### src/rtl/mcu_write_if_pkg.sv
// Shared constants for the MCU write interface: word count, word width and
// the byte-lane map selected by {sel1,sel2} (same map as the read path).
package mcu_write_if_pkg;

  localparam int unsigned NUM_WORDS = 2;
  localparam int unsigned WORD_W    = 32;
  localparam int unsigned BYTE_W    = 8;

  // Byte-lane index carried on {sel1,sel2}
  typedef logic [1:0] byte_idx_t;

  localparam byte_idx_t BYTE0 = 2'd0;  // bits [7:0]
  localparam byte_idx_t BYTE1 = 2'd1;  // bits [15:8]
  localparam byte_idx_t BYTE2 = 2'd2;  // bits [23:16]
  localparam byte_idx_t BYTE3 = 2'd3;  // bits [31:24], commit byte

endpackage

### src/rtl/mcu_write_if_sync.sv
// Two-flop synchronizer with a configurable width and reset value.
module sync_2ff #(
  parameter int unsigned       WIDTH     = 1,
  parameter logic [WIDTH-1:0]  RESET_VAL = '0
) (
  input  logic             clk,
  input  logic             rst_n,
  input  logic [WIDTH-1:0] d,
  output logic [WIDTH-1:0] q
);

  logic [WIDTH-1:0] meta;

  // Stage 1 samples the asynchronous input, stage 2 is the usable output
  always_ff @(posedge clk or negedge rst_n) begin
    if (!rst_n) begin
      meta <= RESET_VAL;
      q    <= RESET_VAL;
    end else begin
      meta <= d;
      q    <= meta;
    end
  end

endmodule

### src/rtl/mcu_write_if.sv
// MCU byte-wide write port assembling two 32-bit words. Bytes 0..2 collect
// in a per-word shadow; a byte-3 write commits the word atomically when the
// lower three bytes have all been written, otherwise it flags a sequence
// error and discards the partial word.
module mcu_write_if
  import mcu_write_if_pkg::*;
(
  input  logic              clk,
  input  logic              rst_n,
  input  logic              wr_n,
  input  logic              sel0,
  input  logic              sel1,
  input  logic              sel2,
  input  logic [BYTE_W-1:0] data_in,
  output logic [WORD_W-1:0] data_out0,
  output logic [WORD_W-1:0] data_out1,
  output logic              load0,
  output logic              load1,
  output logic              seq_err
);

  localparam int unsigned BUS_W = 1 + 2 + BYTE_W;

  logic             wr_s;
  logic             wr_d3;
  logic [BUS_W-1:0] bus_s;
  logic             wr_rise;
  logic             word_sel;
  byte_idx_t        byte_idx;
  logic [BYTE_W-1:0] byte_data;

  // Shadow holds only bytes 0..2; byte 3 goes straight to the output on
  // commit, so neither the shadow nor the mask needs a fourth lane.
  logic [WORD_W-BYTE_W-1:0] shadow   [NUM_WORDS];
  logic [2:0]               mask     [NUM_WORDS];
  logic [WORD_W-1:0]        word_out [NUM_WORDS];
  logic [NUM_WORDS-1:0]     load;

  sync_2ff #(
    .WIDTH     (1),
    .RESET_VAL (1'b1)
  ) u_sync_wr (
    .clk   (clk),
    .rst_n (rst_n),
    .d     (wr_n),
    .q     (wr_s)
  );

  sync_2ff #(
    .WIDTH     (BUS_W),
    .RESET_VAL ('0)
  ) u_sync_bus (
    .clk   (clk),
    .rst_n (rst_n),
    .d     ({sel0, sel1, sel2, data_in}),
    .q     (bus_s)
  );

  // Delayed copy of synchronized wr_n for rising-edge detection
  always_ff @(posedge clk or negedge rst_n) begin
    if (!rst_n) wr_d3 <= 1'b1;
    else        wr_d3 <= wr_s;
  end

  // Decode the synchronized strobe and select/data fields
  always_comb begin
    wr_rise   = wr_s & ~wr_d3;
    word_sel  = bus_s[BUS_W-1];
    byte_idx  = bus_s[BYTE_W +: 2];
    byte_data = bus_s[BYTE_W-1:0];
  end

  // Byte capture, word commit, load pulses and sticky sequence error
  always_ff @(posedge clk or negedge rst_n) begin
    if (!rst_n) begin
      for (int unsigned i = 0; i < NUM_WORDS; i++) begin
        shadow[i]   <= '0;
        mask[i]     <= '0;
        word_out[i] <= '0;
      end
      load    <= '0;
      seq_err <= 1'b0;
    end else begin
      load <= '0;
      if (wr_rise) begin
        case (byte_idx)
          BYTE0: begin
            shadow[word_sel][7:0]   <= byte_data;
            mask[word_sel][0]       <= 1'b1;
          end
          BYTE1: begin
            shadow[word_sel][15:8]  <= byte_data;
            mask[word_sel][1]       <= 1'b1;
          end
          BYTE2: begin
            shadow[word_sel][23:16] <= byte_data;
            mask[word_sel][2]       <= 1'b1;
          end
          BYTE3: begin
            mask[word_sel] <= '0;
            if (&mask[word_sel]) begin
              word_out[word_sel] <= {byte_data, shadow[word_sel]};
              load[word_sel]     <= 1'b1;
            end else begin
              seq_err <= 1'b1;
            end
          end
          default: ;
        endcase
      end
    end
  end

  // Map internal word arrays onto the named output ports
  always_comb begin
    data_out0 = word_out[0];
    data_out1 = word_out[1];
    load0     = load[0];
    load1     = load[1];
  end

endmodule

### config.mk
export PLATFORM = ihp-sg13g2
export DESIGN_NAME = mcu_write_if
export DESIGN_NICKNAME = d
export VERILOG_FILES = /design/src/rtl/mcu_write_if_pkg.sv /design/src/rtl/mcu_write_if_sync.sv /design/src/rtl/mcu_write_if.sv
export SDC_FILE = /design/constraint.sdc
export NUM_CORES = 1
export LEC_CHECK = 0
export BUFFER_PORTS_ARGS = -buffer_cell sg13g2_buf_2
export CELL_PAD_IN_SITES_DETAIL_PLACEMENT = 1
export CELL_PAD_IN_SITES_GLOBAL_PLACEMENT = 1
export CORE_ASPECT_RATIO = 0.5
export CORE_MARGIN = 35
export CORE_UTILIZATION = 40
export DETAILED_ROUTE_END_ITERATION = 10
export PLACE_DENSITY_LB_ADDON = 0.1
export SYNTH_ARGS = -nofsm -noshare
export SYNTH_HDL_FRONTEND = slang
export SYNTH_SLANG_ARGS = --single-unit
export TNS_END_PERCENT = 30
### constraint.sdc
create_clock -name clk -period 2.2 [get_ports clk]
set_clock_uncertainty 0.05 [all_clocks]
set_input_delay 0.44 -clock clk [delete_from_list [all_inputs] [get_ports clk]]
set_output_delay 0.44 -clock clk [all_outputs]
set_load 0.05 [all_outputs]
==> results.md, run 1 <==
* Leak at 771.0 nW
* Avg Inst Size Synth at 29.12 µm²
* WL Metal3 at 8.095 mm
* CTS root buf: buf_8
* Syn-to-layout area delta at 23.76%
* Antenna diodes at 0
* Worst Tran Pin Value at 537.1 ps
* WL Metal2 at 10.82 mm
* Post-CTS resize count at 0
* Setup violations, final at 0
* Tapcell Cnt at 0
* Max-fanout violation count at 1
* Mapped Area at 9988 µm²
* Remaining DRCs at 0
* Final period util at 0.7735
* Post-synthesis sequential area ratio at 0.7161
* Layout Nets at 515
* Die area at 53340 µm²
* Pre-antenna DRT Iters at 3
* RR Startpoint: u_sync_bus.q[10]$_DFF_PN0_
* Sink Count at 146
* Vias in the first global route at 3625
* CP Max Fanout at 8
* Antenna-violating nets left at 0
* Worst setup path start: u_sync_bus.q[10]$_DFF_PN0_
* Core box area at 23620 µm²
* WL/cell at 36.89 µm
* Worst EP required at 2390 ps
* Yosys warns at 1
* Via/cell ratio at 6.115
* Leading cell type in the layout, fill and taps excluded: dfrbpq_1
* Setup Total Neg Slack at 0 ps
* Fin. Hold Viols at 0
* Overall routing resource usage at 0.04773
* Worst IR drop on VDD at 9.991 mV
* Reg2reg path depth at 6
* Run status: finished with violations
* Die X at 293.5 µm
* Remaining Overflow, GRT at 0
* CTS tree: built
* PD cells at 631.1 nW/µm²
* Num CTS Buffers at 49
* Die H at 181.7 µm
* CP Launch Type: register
* Antenna violations before repair at 0
* Postcts setup bufs at 0
* Crit. End Element: register
* Initial DRC Count at 66
* CTS hold repair buffers at 0
* Hold Startpoint: data_in[0]
* Final Cell Area at 12360 µm²
* Half-perimeter wire length after placement at 14.30 mm
* Largest net degree at the start of global routing at 17
* Minimum clock period at 1702 ps
* Synth Register Bits at 146
* Most frequent cells in the layout: dfrbpq_1, mux2_1, buf_2, buf_1, buf_8
* Hold Crit Depth at 1
* Initial Util at 0.4228
* Critical path type: reg -> reg
* CP Data Arrival Time at 1890 ps
* Fmax achieved at 587.6 MHz
* Syn Inst Count at 343
* Failing checks: fanout limit
* Buffers from clock root to sink, at most at 3
* Slew headroom at 0.7858
* Via count at 3137
* Unrepaired setup endpoints after global routing: no
* Syn nets at 357
* Fraction of layout cells with a size suffix above 1 at 0.2710
* H-Tree Depth at 5
* CTS clock-pin slew for the worst setup and hold paths at 30 ps
* Min-delay worst type: in -> reg
* Slew Limit Fails at 0
* Clock latency on the worst-skew pair at 360 ps
* Final WL at 18.93 mm
* Gpl congestion at 0.4863
* Placement Cell Area at 10780 µm²
* Port Buffers at 80
* IO Count at 81
* First-pass GRT wire length at 28.57 mm
* Wire length on Metal4 at 6 µm
* Std cell rows at 28
* Unique masters post-synth at 22
* Max Cap Viol at 0
sequential cells by signal, indices dropped and copies added (netlist names):
register / count
seq_err: 1
wr_d3: 1
u_sync_wr.meta: 1
mask: 6
u_sync_bus.meta: 11
load: 2
shadow: 48
u_sync_bus.q: 11
data_out0: 32
u_sync_wr.q: 1
data_out1: 32
synth_stat cells:
master,number,area share
nand2b_1,4,0.0036
mux2_1,106,0.19
a21oi_1,4,0.0036
inv_1,13,0.0071
and2_1,4,0.0036
nor3_1,1,0.00091
buf_1,1,0.00073
nor2_1,4,0.0029
o21ai_1,14,0.013
nor2b_1,9,0.0082
nand2_1,4,0.0029
nor2_2,2,0.0022
nand3_1,10,0.0091
nand4_1,1,0.0011
nor2b_2,1,0.0013
buf_2,4,0.0036
nor3_2,1,0.0016
nand3b_1,1,0.0013
buf_8,7,0.017
a21o_1,2,0.0025
buf_4,4,0.0058
dfrbpq_1,146,0.72
path summary, 6_finish.rpt:
check,slack (ps),end
worst max-delay path,500,data_out1[2]$_DFFE_PN0P_
worst min-delay path,110,u_sync_bus.meta[0]$_DFF_PN0_
worst max register to register,500,data_out1[2]$_DFFE_PN0P_
worst min register to register,140,u_sync_bus.q[9]$_DFF_PN0_
max in group asynchronous,1160,u_sync_bus.q[2]$_DFF_PN0_
min in group asynchronous,300,shadow[29]$_DFFE_PN0P_
report_power, final:
part           total [W]  internal, W  switching [W]
Sequential       0.00414      0.00401       0.000132
Clock            0.00309      0.00217       0.000923
Combinational   0.000563     0.000228       0.000335
cell type report:
class                      count  area [µm²]
fill                        1332       11260
sequential                   146        7152
inverter                      13       70.76
multi-input combinational    168        2498
timing repair buffer         123        1060
clock buffer                  49        1504
clock inverter                14       76.20
logic make-up (layout without fill, tap and decap cells):
group / after synthesis / count (layout) / synth area share
flops: 146 / 146 / 0.7161
mux: 106 / 106 / 0.1926
simple gates: 42 / 42 / 0.03869
buf+inv: 29 / 199 / 0.03379
compound gates: 20 / 20 / 0.01889
critical path: stages (launching register included):
cell      delay, ps
dfrbpq_1        230
buf_1           180
buf_1           170
and2_1          170
nand3_1         330
buf_1           270
mux2_1          180
stage by stage:
stage | util | total power [W] | setup slack, ps | hold slack [ps] | instances
after floorplan | - | 0.004505 | 1163 | 133.6 | 343
after global placement | 0.4564 | 0.004733 | 551.3 | 134.4 | 450
after detailed placement | 0.4564 | 0.004751 | 489.0 | 134.8 | 450
after CTS | 0.5233 | 0.007862 | 472.5 | 95.54 | 513
after global routing | 0.5233 | 0.008043 | 349.0 | 75.57 | 513
final | 0.5233 | 0.007802 | 498.3 | 114.1 | 513
per-layer routing:
metal / share of wire / global-route usage / vias to the layer above
Metal5: 0 / 0 / -
Metal4: 0.00032 / 0 / 0
Metal3: 0.43 / 0.07706 / 2
Metal2: 0.57 / 0.1176 / 1493
Metal1: - / - / 1642
No activity file was read; power rests on OpenSTA's default activity.
==> inputs of run 2 (changes only) <==
- ABC_AREA: default -> 1
- clock period: 2.2 -> 1.6 ns (I/O delays scaled with it)
==> run 2 against run 1 <==
Net effect: non-clock buffer count grew 48; critical path type unchanged; largest power group unchanged; via count grew 40%; the flow still finishes with violations (fanout limit); total power grew 36%.
==> results.md, run 2 <==
* Min-delay worst type: reg -> reg
* Failing checks: fanout limit
* CP Max Fanout at 8
* Mapped Area at 10440 µm²
* Buffers from clock root to sink, at most at 3
* Switching power total at 0.001920 W
* Overall routing resource usage at 0.05587
* CTS hold repair buffers at 12
* Largest net degree at the start of global routing at 17
* Synth Register Bits at 146
* RR Startpoint: u_sync_bus.q[9]$_DFF_PN0_
* First-pass GRT wire length at 35.33 mm
* Most instantiated cells after synthesis: nand2_1, dfrbpq_1, nand3_1
* Seq pwr share at 0.528
* Setup Total Neg Slack at 0 ps
* Antenna violations before repair at 0
* Core box area at 24990 µm²
* Placement Cell Area at 11590 µm²
* Gpl congestion at 0.4817
* Std cell rows at 29
* Top reg by flops: shadow
* Syn nets at 576
* Unrepaired setup endpoints after global routing: no
* WL/cell at 29.98 µm
* Via count at 4385
* CP Launch Type: register
* Minimum clock period at 1432 ps
* Tapcell Cnt at 0
* Comb power frac at 0.068
* Fmax achieved at 698.1 MHz
* Initial DRC Count at 136
* Crit. End Element: register
* Slew headroom at 0.8955
* Worst IR drop on VDD at 16.92 mV
* CP Data Arrival Time at 1620 ps
* Fill count at 1593
* Hold Startpoint: u_sync_bus.meta[8]$_DFF_PN0_
* Final Cell Area at 13370 µm²
* Initial Util at 0.4176
* Fin. Hold Viols at 0
* Fraction of layout cells with a size suffix above 1 at 0.1925
* Syn-to-layout area delta at 28.08%
* Area of the multi-input gates at 2943 µm²
* Syn Inst Count at 562
* Reg2reg path depth at 6
* Post-CTS resize count at 0
* Max Cap Viol at 0
* Area contributors post-synth: dfrbpq_1, nand2_1, nand3_1
* Die area at 54980 µm²
* Unique masters post-synth at 15
* CTS root buf: buf_8
* Power after layout at 0.01057 W
* Worst Tran Pin Value at 262.0 ps
* IO Count at 81
* Avg Inst Size Synth at 18.57 µm²
* Remaining DRCs at 0
* Critical R2R Capture: data_out0[5]$_DFFE_PN0P_
* Num CTS Buffers at 49
* Antenna diodes at 0
* Max FFs per register at 48
* H-Tree Depth at 5
* Sw frac at 0.1816
* PD cells at 791.0 nW/µm²
* Worst EP required at 1790 ps
* CTS clock-pin slew for the worst setup and hold paths at 20 ps
* Post-synthesis sequential area ratio at 0.6853
* Half-perimeter wire length after placement at 17.40 mm
* Internal at 0.008652 W
* Via/cell ratio at 5.702
* Pre-antenna DRT Iters at 4
* Hold Crit Depth at 0
* Setup violations, final at 0
* Port Buffers at 80
* Die H at 184.2 µm
* Die X at 298.4 µm
* Layout Nets at 771
* Remaining Overflow, GRT at 0
* Vias in the first global route at 4966
* Leak at 754.8 nW
* Yosys warns at 1
* Sink Count at 146
* Final WL at 23.05 mm
* Clock latency on the worst-skew pair at 370 ps
* Share of the synthesized area in the top cell type at 0.6853
* CTS tree: built
* Post-route insts no fill at 769
* Count leader, synth: nand2_1
* Reg area at 7152 µm²
* Max-fanout violation count at 1
* Critical path type: reg -> reg
* Ys flop type: dfrbpq_1
* Synth area leader: dfrbpq_1
* Slew Limit Fails at 0
* Most frequent cells in the layout: nand2_1, dfrbpq_1, buf_2, nand3_1, buf_1
* Postcts setup bufs at 0
* Antenna-violating nets left at 0
* Leading cell type in the layout, fill and taps excluded: nand2_1
* Clock group share of total power at 0.405
* Placed cells at 694
* WHS Endpoint: u_sync_bus.q[8]$_DFF_PN0_
* Final period util at 0.8953
* R2R Setup Slk at 170 ps
* Run status: finished with violations
[run 2: stage by stage]
| step | hold slack [ps] | util | setup slack [ps] |
|---|---|---|---|
| 5_1_grt | 142.8 | 0.5348 | 70.09 |
| 3_3_place_gp | 134.3 | 0.4637 | 290.8 |
| 2_1_floorplan | 133.6 | - | 528.5 |
| 6_report | 139.7 | 0.5348 | 167.5 |
| 4_1_cts | 134.8 | 0.5348 | 189.7 |
| 3_5_place_dp | 134.8 | 0.4637 | 211.0 |
[run 2: how the worst max path moves through the flow]
stage,end,start,slack [ps],depth (start not counted)
finish,data_out0[5]$_DFFE_PN0P_,u_sync_bus.q[9]$_DFF_PN0_,170,6
floorplan,data_out0[10]$_DFFE_PN0P_,u_sync_bus.q[9]$_DFF_PN0_,530,6
global route,data_out0[5]$_DFFE_PN0P_,u_sync_bus.q[9]$_DFF_PN0_,70,6
detailed placement,data_out0[20]$_DFFE_PN0P_,u_sync_bus.q[9]$_DFF_PN0_,210,6
CTS,data_out0[5]$_DFFE_PN0P_,u_sync_bus.q[9]$_DFF_PN0_,190,6
global placement,data_out0[5]$_DFFE_PN0P_,u_sync_bus.q[9]$_DFF_PN0_,290,6
[run 2: cells by family after synthesis]
| family | Yosys count | synth area share |
|---|---|---|
| simple gates | 324 | 0.2463 |
| flops | 146 | 0.6853 |
| buf+inv | 51 | 0.03268 |
| compound gates | 41 | 0.03564 |
[run 2: per-layer routing]
metal   global-route usage  routed length, µm
Metal5                   0                  0
Metal4          0.00007748                223
Metal3             0.09100              10150
Metal2              0.1372              12680
[run 2: power groups by stage]
stage / Sequential (W) / Combinational, W / Clock [W]
after global routing: 0.00561 / 0.000795 / 0.00450
after CTS: 0.00558 / 0.000735 / 0.00431
final: 0.00558 / 0.000718 / 0.00428
after detailed placement: 0.00562 / 0.000713 / 0
after floorplan: 0.00576 / 0.000250 / 0
after global placement: 0.00562 / 0.000699 / 0
[run 2: final cells by class]
cell class | count | share of cell area
Sequential cell | 146 | 0.5351
Multi-Input combinational cell | 365 | 0.2202
Timing Repair Buffer | 171 | 0.1167
Clock buffer | 49 | 0.1125
Inverter | 24 | 0.009773
Clock inverter | 14 | 0.005701
[run 2: critical path, stage by stage (launching register included)]
cell and delay, ps:
dfrbpq_1 250, nand2_1 160, nor3_2 170, buf_1 240, buf_1 220, nand3_1 140
nand2_1 70
==> inputs of run 3 (changes only) <==
- SLEW_MARGIN: default -> 20
- SYNTH_HIERARCHICAL: default -> 1
==> run 3 against run 2 <==
Net effect: the run still ends with fanout limit unresolved; worst hold slack gained 0.85 ps; worst setup slack better by 67 ps; maximum frequency is 4.9% higher; synthesized area up 10%; critical path type unchanged.
==> results.md, run 3 <==
* Power after layout at 0.01094 W
* Remaining Overflow, GRT at 0
* Crit. End Element: register
* Run status: finished with violations
* Failing checks: fanout limit
* Slew headroom at 0.8660
* Metal2 GRT Util at 0.1214
* Most instantiated cells after synthesis: dfrbpq_1, nand2_2, nand2_1
* Die area at 58790 µm²
* Half-perimeter wire length after placement at 19.53 mm
* Syn-to-layout area delta at 23.63%
* CP Max Fanout at 8
* Leading cell type in the layout, fill and taps excluded: dfrbpq_1
* Remaining DRCs at 0
* Layout Nets at 822
* Ys flop type: dfrbpq_1
* Slew Limit Fails at 0
* Largest net degree at the start of global routing at 17
* Post-synthesis sequential area ratio at 0.6226
* Port Buffers at 80
* Worst Tran Pin Value at 335.9 ps
* Minimum clock period at 1365 ps
* Critical path type: reg -> reg
* Syn Inst Count at 616
* Sw frac at 0.1968
* Mux cell area share after synthesis at 0
* Leak at 841.9 nW
* Initial DRC Count at 136
* Via/cell ratio at 5.688
* Fraction of layout cells with a size suffix above 1 at 0.3451
* Antenna violations before repair at 0
* Clock group share of total power at 0.394
* Most Used Layer, Global Route: Metal2
* Gpl congestion at 0.5002
* Simple-gate share of the synthesized area at 0.2517
* Area contributors post-synth: dfrbpq_1, nand2_2, nand2_1
* Std cell rows at 30
* Initial Util at 0.4230
* Avg Inst Size Synth at 18.65 µm²
* Xor/xnor share of the synthesized area at 0
* Worst IR drop on VDD at 8.547 mV
* IO Count at 81
* Yosys warns at 5
* Synth Register Bits at 146
* CTS tree: built
* Setup violations, final at 0
* CTS root buf: buf_8
* Comb power frac at 0.091
* Internal at 0.008786 W
* Unrepaired setup endpoints after global routing: no
* Clock latency on the worst-skew pair at 360 ps
* Metal4 GRT Util at 0
* Overall routing resource usage at 0.05608
* Mapped Area at 11490 µm²
* Via count at 4664
* Vias in the first global route at 5291
* PD cells at 770.2 nW/µm²
* Count leader, synth: dfrbpq_1
* R2R Setup Slk at 230 ps
* CTS clock-pin slew for the worst setup and hold paths at 30 ps
* WL/cell at 30.90 µm
* Syn nets at 630
* Seq pwr share at 0.515
* H-Tree Depth at 5
* Metal3 usage in global routing at 0.1044
* Die X at 309.7 µm
* Share of the synthesized area in the top cell type at 0.6226
* Synth area leader: dfrbpq_1
* Switching power total at 0.002153 W
* Min-delay worst type: reg -> reg
* CP Data Arrival Time at 1560 ps
* Final WL at 25.34 mm
* Max Cap Viol at 0
* Core box area at 27160 µm²
* Sink Count at 146
* First-pass GRT wire length at 38.40 mm
* Compound-Gate Fraction of Synth Area at 0.06238
* Max FFs per register at 48
* Unique masters post-synth at 17
* Antenna diodes at 0
* Pre-antenna DRT Iters at 4
* Setup Total Neg Slack at 0 ps
* Fin. Hold Viols at 0
* Most frequent cells in the layout: dfrbpq_1, nand2_2, nand2_1, buf_2, o21ai_1
* Fmax achieved at 732.5 MHz
* Top reg by flops: shadow
* Buffers from clock root to sink, at most at 3
* Worst EP required at 1790 ps
* Antenna-violating nets left at 0
* Postcts setup bufs at 0
* Tapcell Cnt at 0
* Final period util at 0.8532
* Largest family of logic cells by synthesized area: simple AND/OR/NAND/NOR gates
* Die H at 189.8 µm
* Max-fanout violation count at 1
* Num CTS Buffers at 49
* CP Launch Type: register
run 3: cell count changes after synthesis, sizes merged, moves of 2 or more:
| cell | change |
|---|---|
| o21ai | +36 |
| nor4 | -2 |
| inv | +18 |
| buf | +8 |
| a21oi | +2 |
| nand3 | -2 |
| nand2b | -8 |
| nor2 | +7 |
| nand2 | -3 |
run 3: power by group through the flow:
stage / Combinational [W] / Clock, W / Sequential, W
floorplan: 0.000414 / 0 / 0.00587
global placement: 0.000975 / 0 / 0.00567
detailed placement: 0.000991 / 0 / 0.00568
CTS: 0.00102 / 0.00435 / 0.00564
global route: 0.00110 / 0.00452 / 0.00567
finish: 0.000994 / 0.00431 / 0.00564
run 3: cells by family (layout without fill, tap and decap cells):
kind of cell	count (synthesis)	in the layout
AOI/OAI and AO/OA	79	79
buffers and inverters	77	281
DFF	146	146
and+or+nand+nor	314	314
run 3: timing repair:
item	4_1_cts	5_1_grt
gates resized for setup	0	0
hold buffers	12	0
endpoints found under the hold margin	12	0
run 3: routing by layer:
metal,up-vias,wire length (µm)
Metal1,2481,-
Metal2,2162,12590
Metal3,21,12650
Metal4,0,87
Metal5,-,0
run 3: worst max-delay path, stage by stage (launching register included):
cell and delay, ps:
dfrbpq_1 270, buf_1 200, buf_1 180, buf_1 180, nand2_1 80, o21ai_1 80, nand3_1 150, nand2_2 60
run 3: worst paths after layout:
check,to,cells past startpoint,start
max in group asynchronous,shadow[14]$_DFFE_PN0P_,4,rst_n
hold reg to reg,u_sync_bus/q[4]$_DFF_PN0_,0,u_sync_bus/meta[4]$_DFF_PN0_
setup reg to reg,data_out0[9]$_DFFE_PN0P_,7,u_sync_bus/q[10]$_DFF_PN0_
setup / recovery,data_out0[9]$_DFFE_PN0P_,7,u_sync_bus/q[10]$_DFF_PN0_
min in group asynchronous,data_out1[2]$_DFFE_PN0P_,1,rst_n
hold / removal,u_sync_bus/q[4]$_DFF_PN0_,0,u_sync_bus/meta[4]$_DFF_PN0_
run 3: layout make-up:
class	count	area [µm²]
fill	1766	12960
sequential	146	7152
multi-input combinational	393	3609
timing repair buffer	176	1624
clock buffer	49	1504
inverter	42	237.7
clock inverter	14	76.20
run 3: per-stage QoR:
stage	instances	area, µm²	hold slack (ps)	utilization	setup WS [ps]
3_5_place_dp	745	12430	135.6	0.4575	228.4
6_report	820	14200	140.5	0.5229	234.8
4_1_cts	820	14200	141.8	0.5229	232.7
3_3_place_gp	745	12430	134.4	0.4575	249.2
5_1_grt	820	14200	145.7	0.5229	93.06
2_1_floorplan	616	11490	133.6	-	614.9
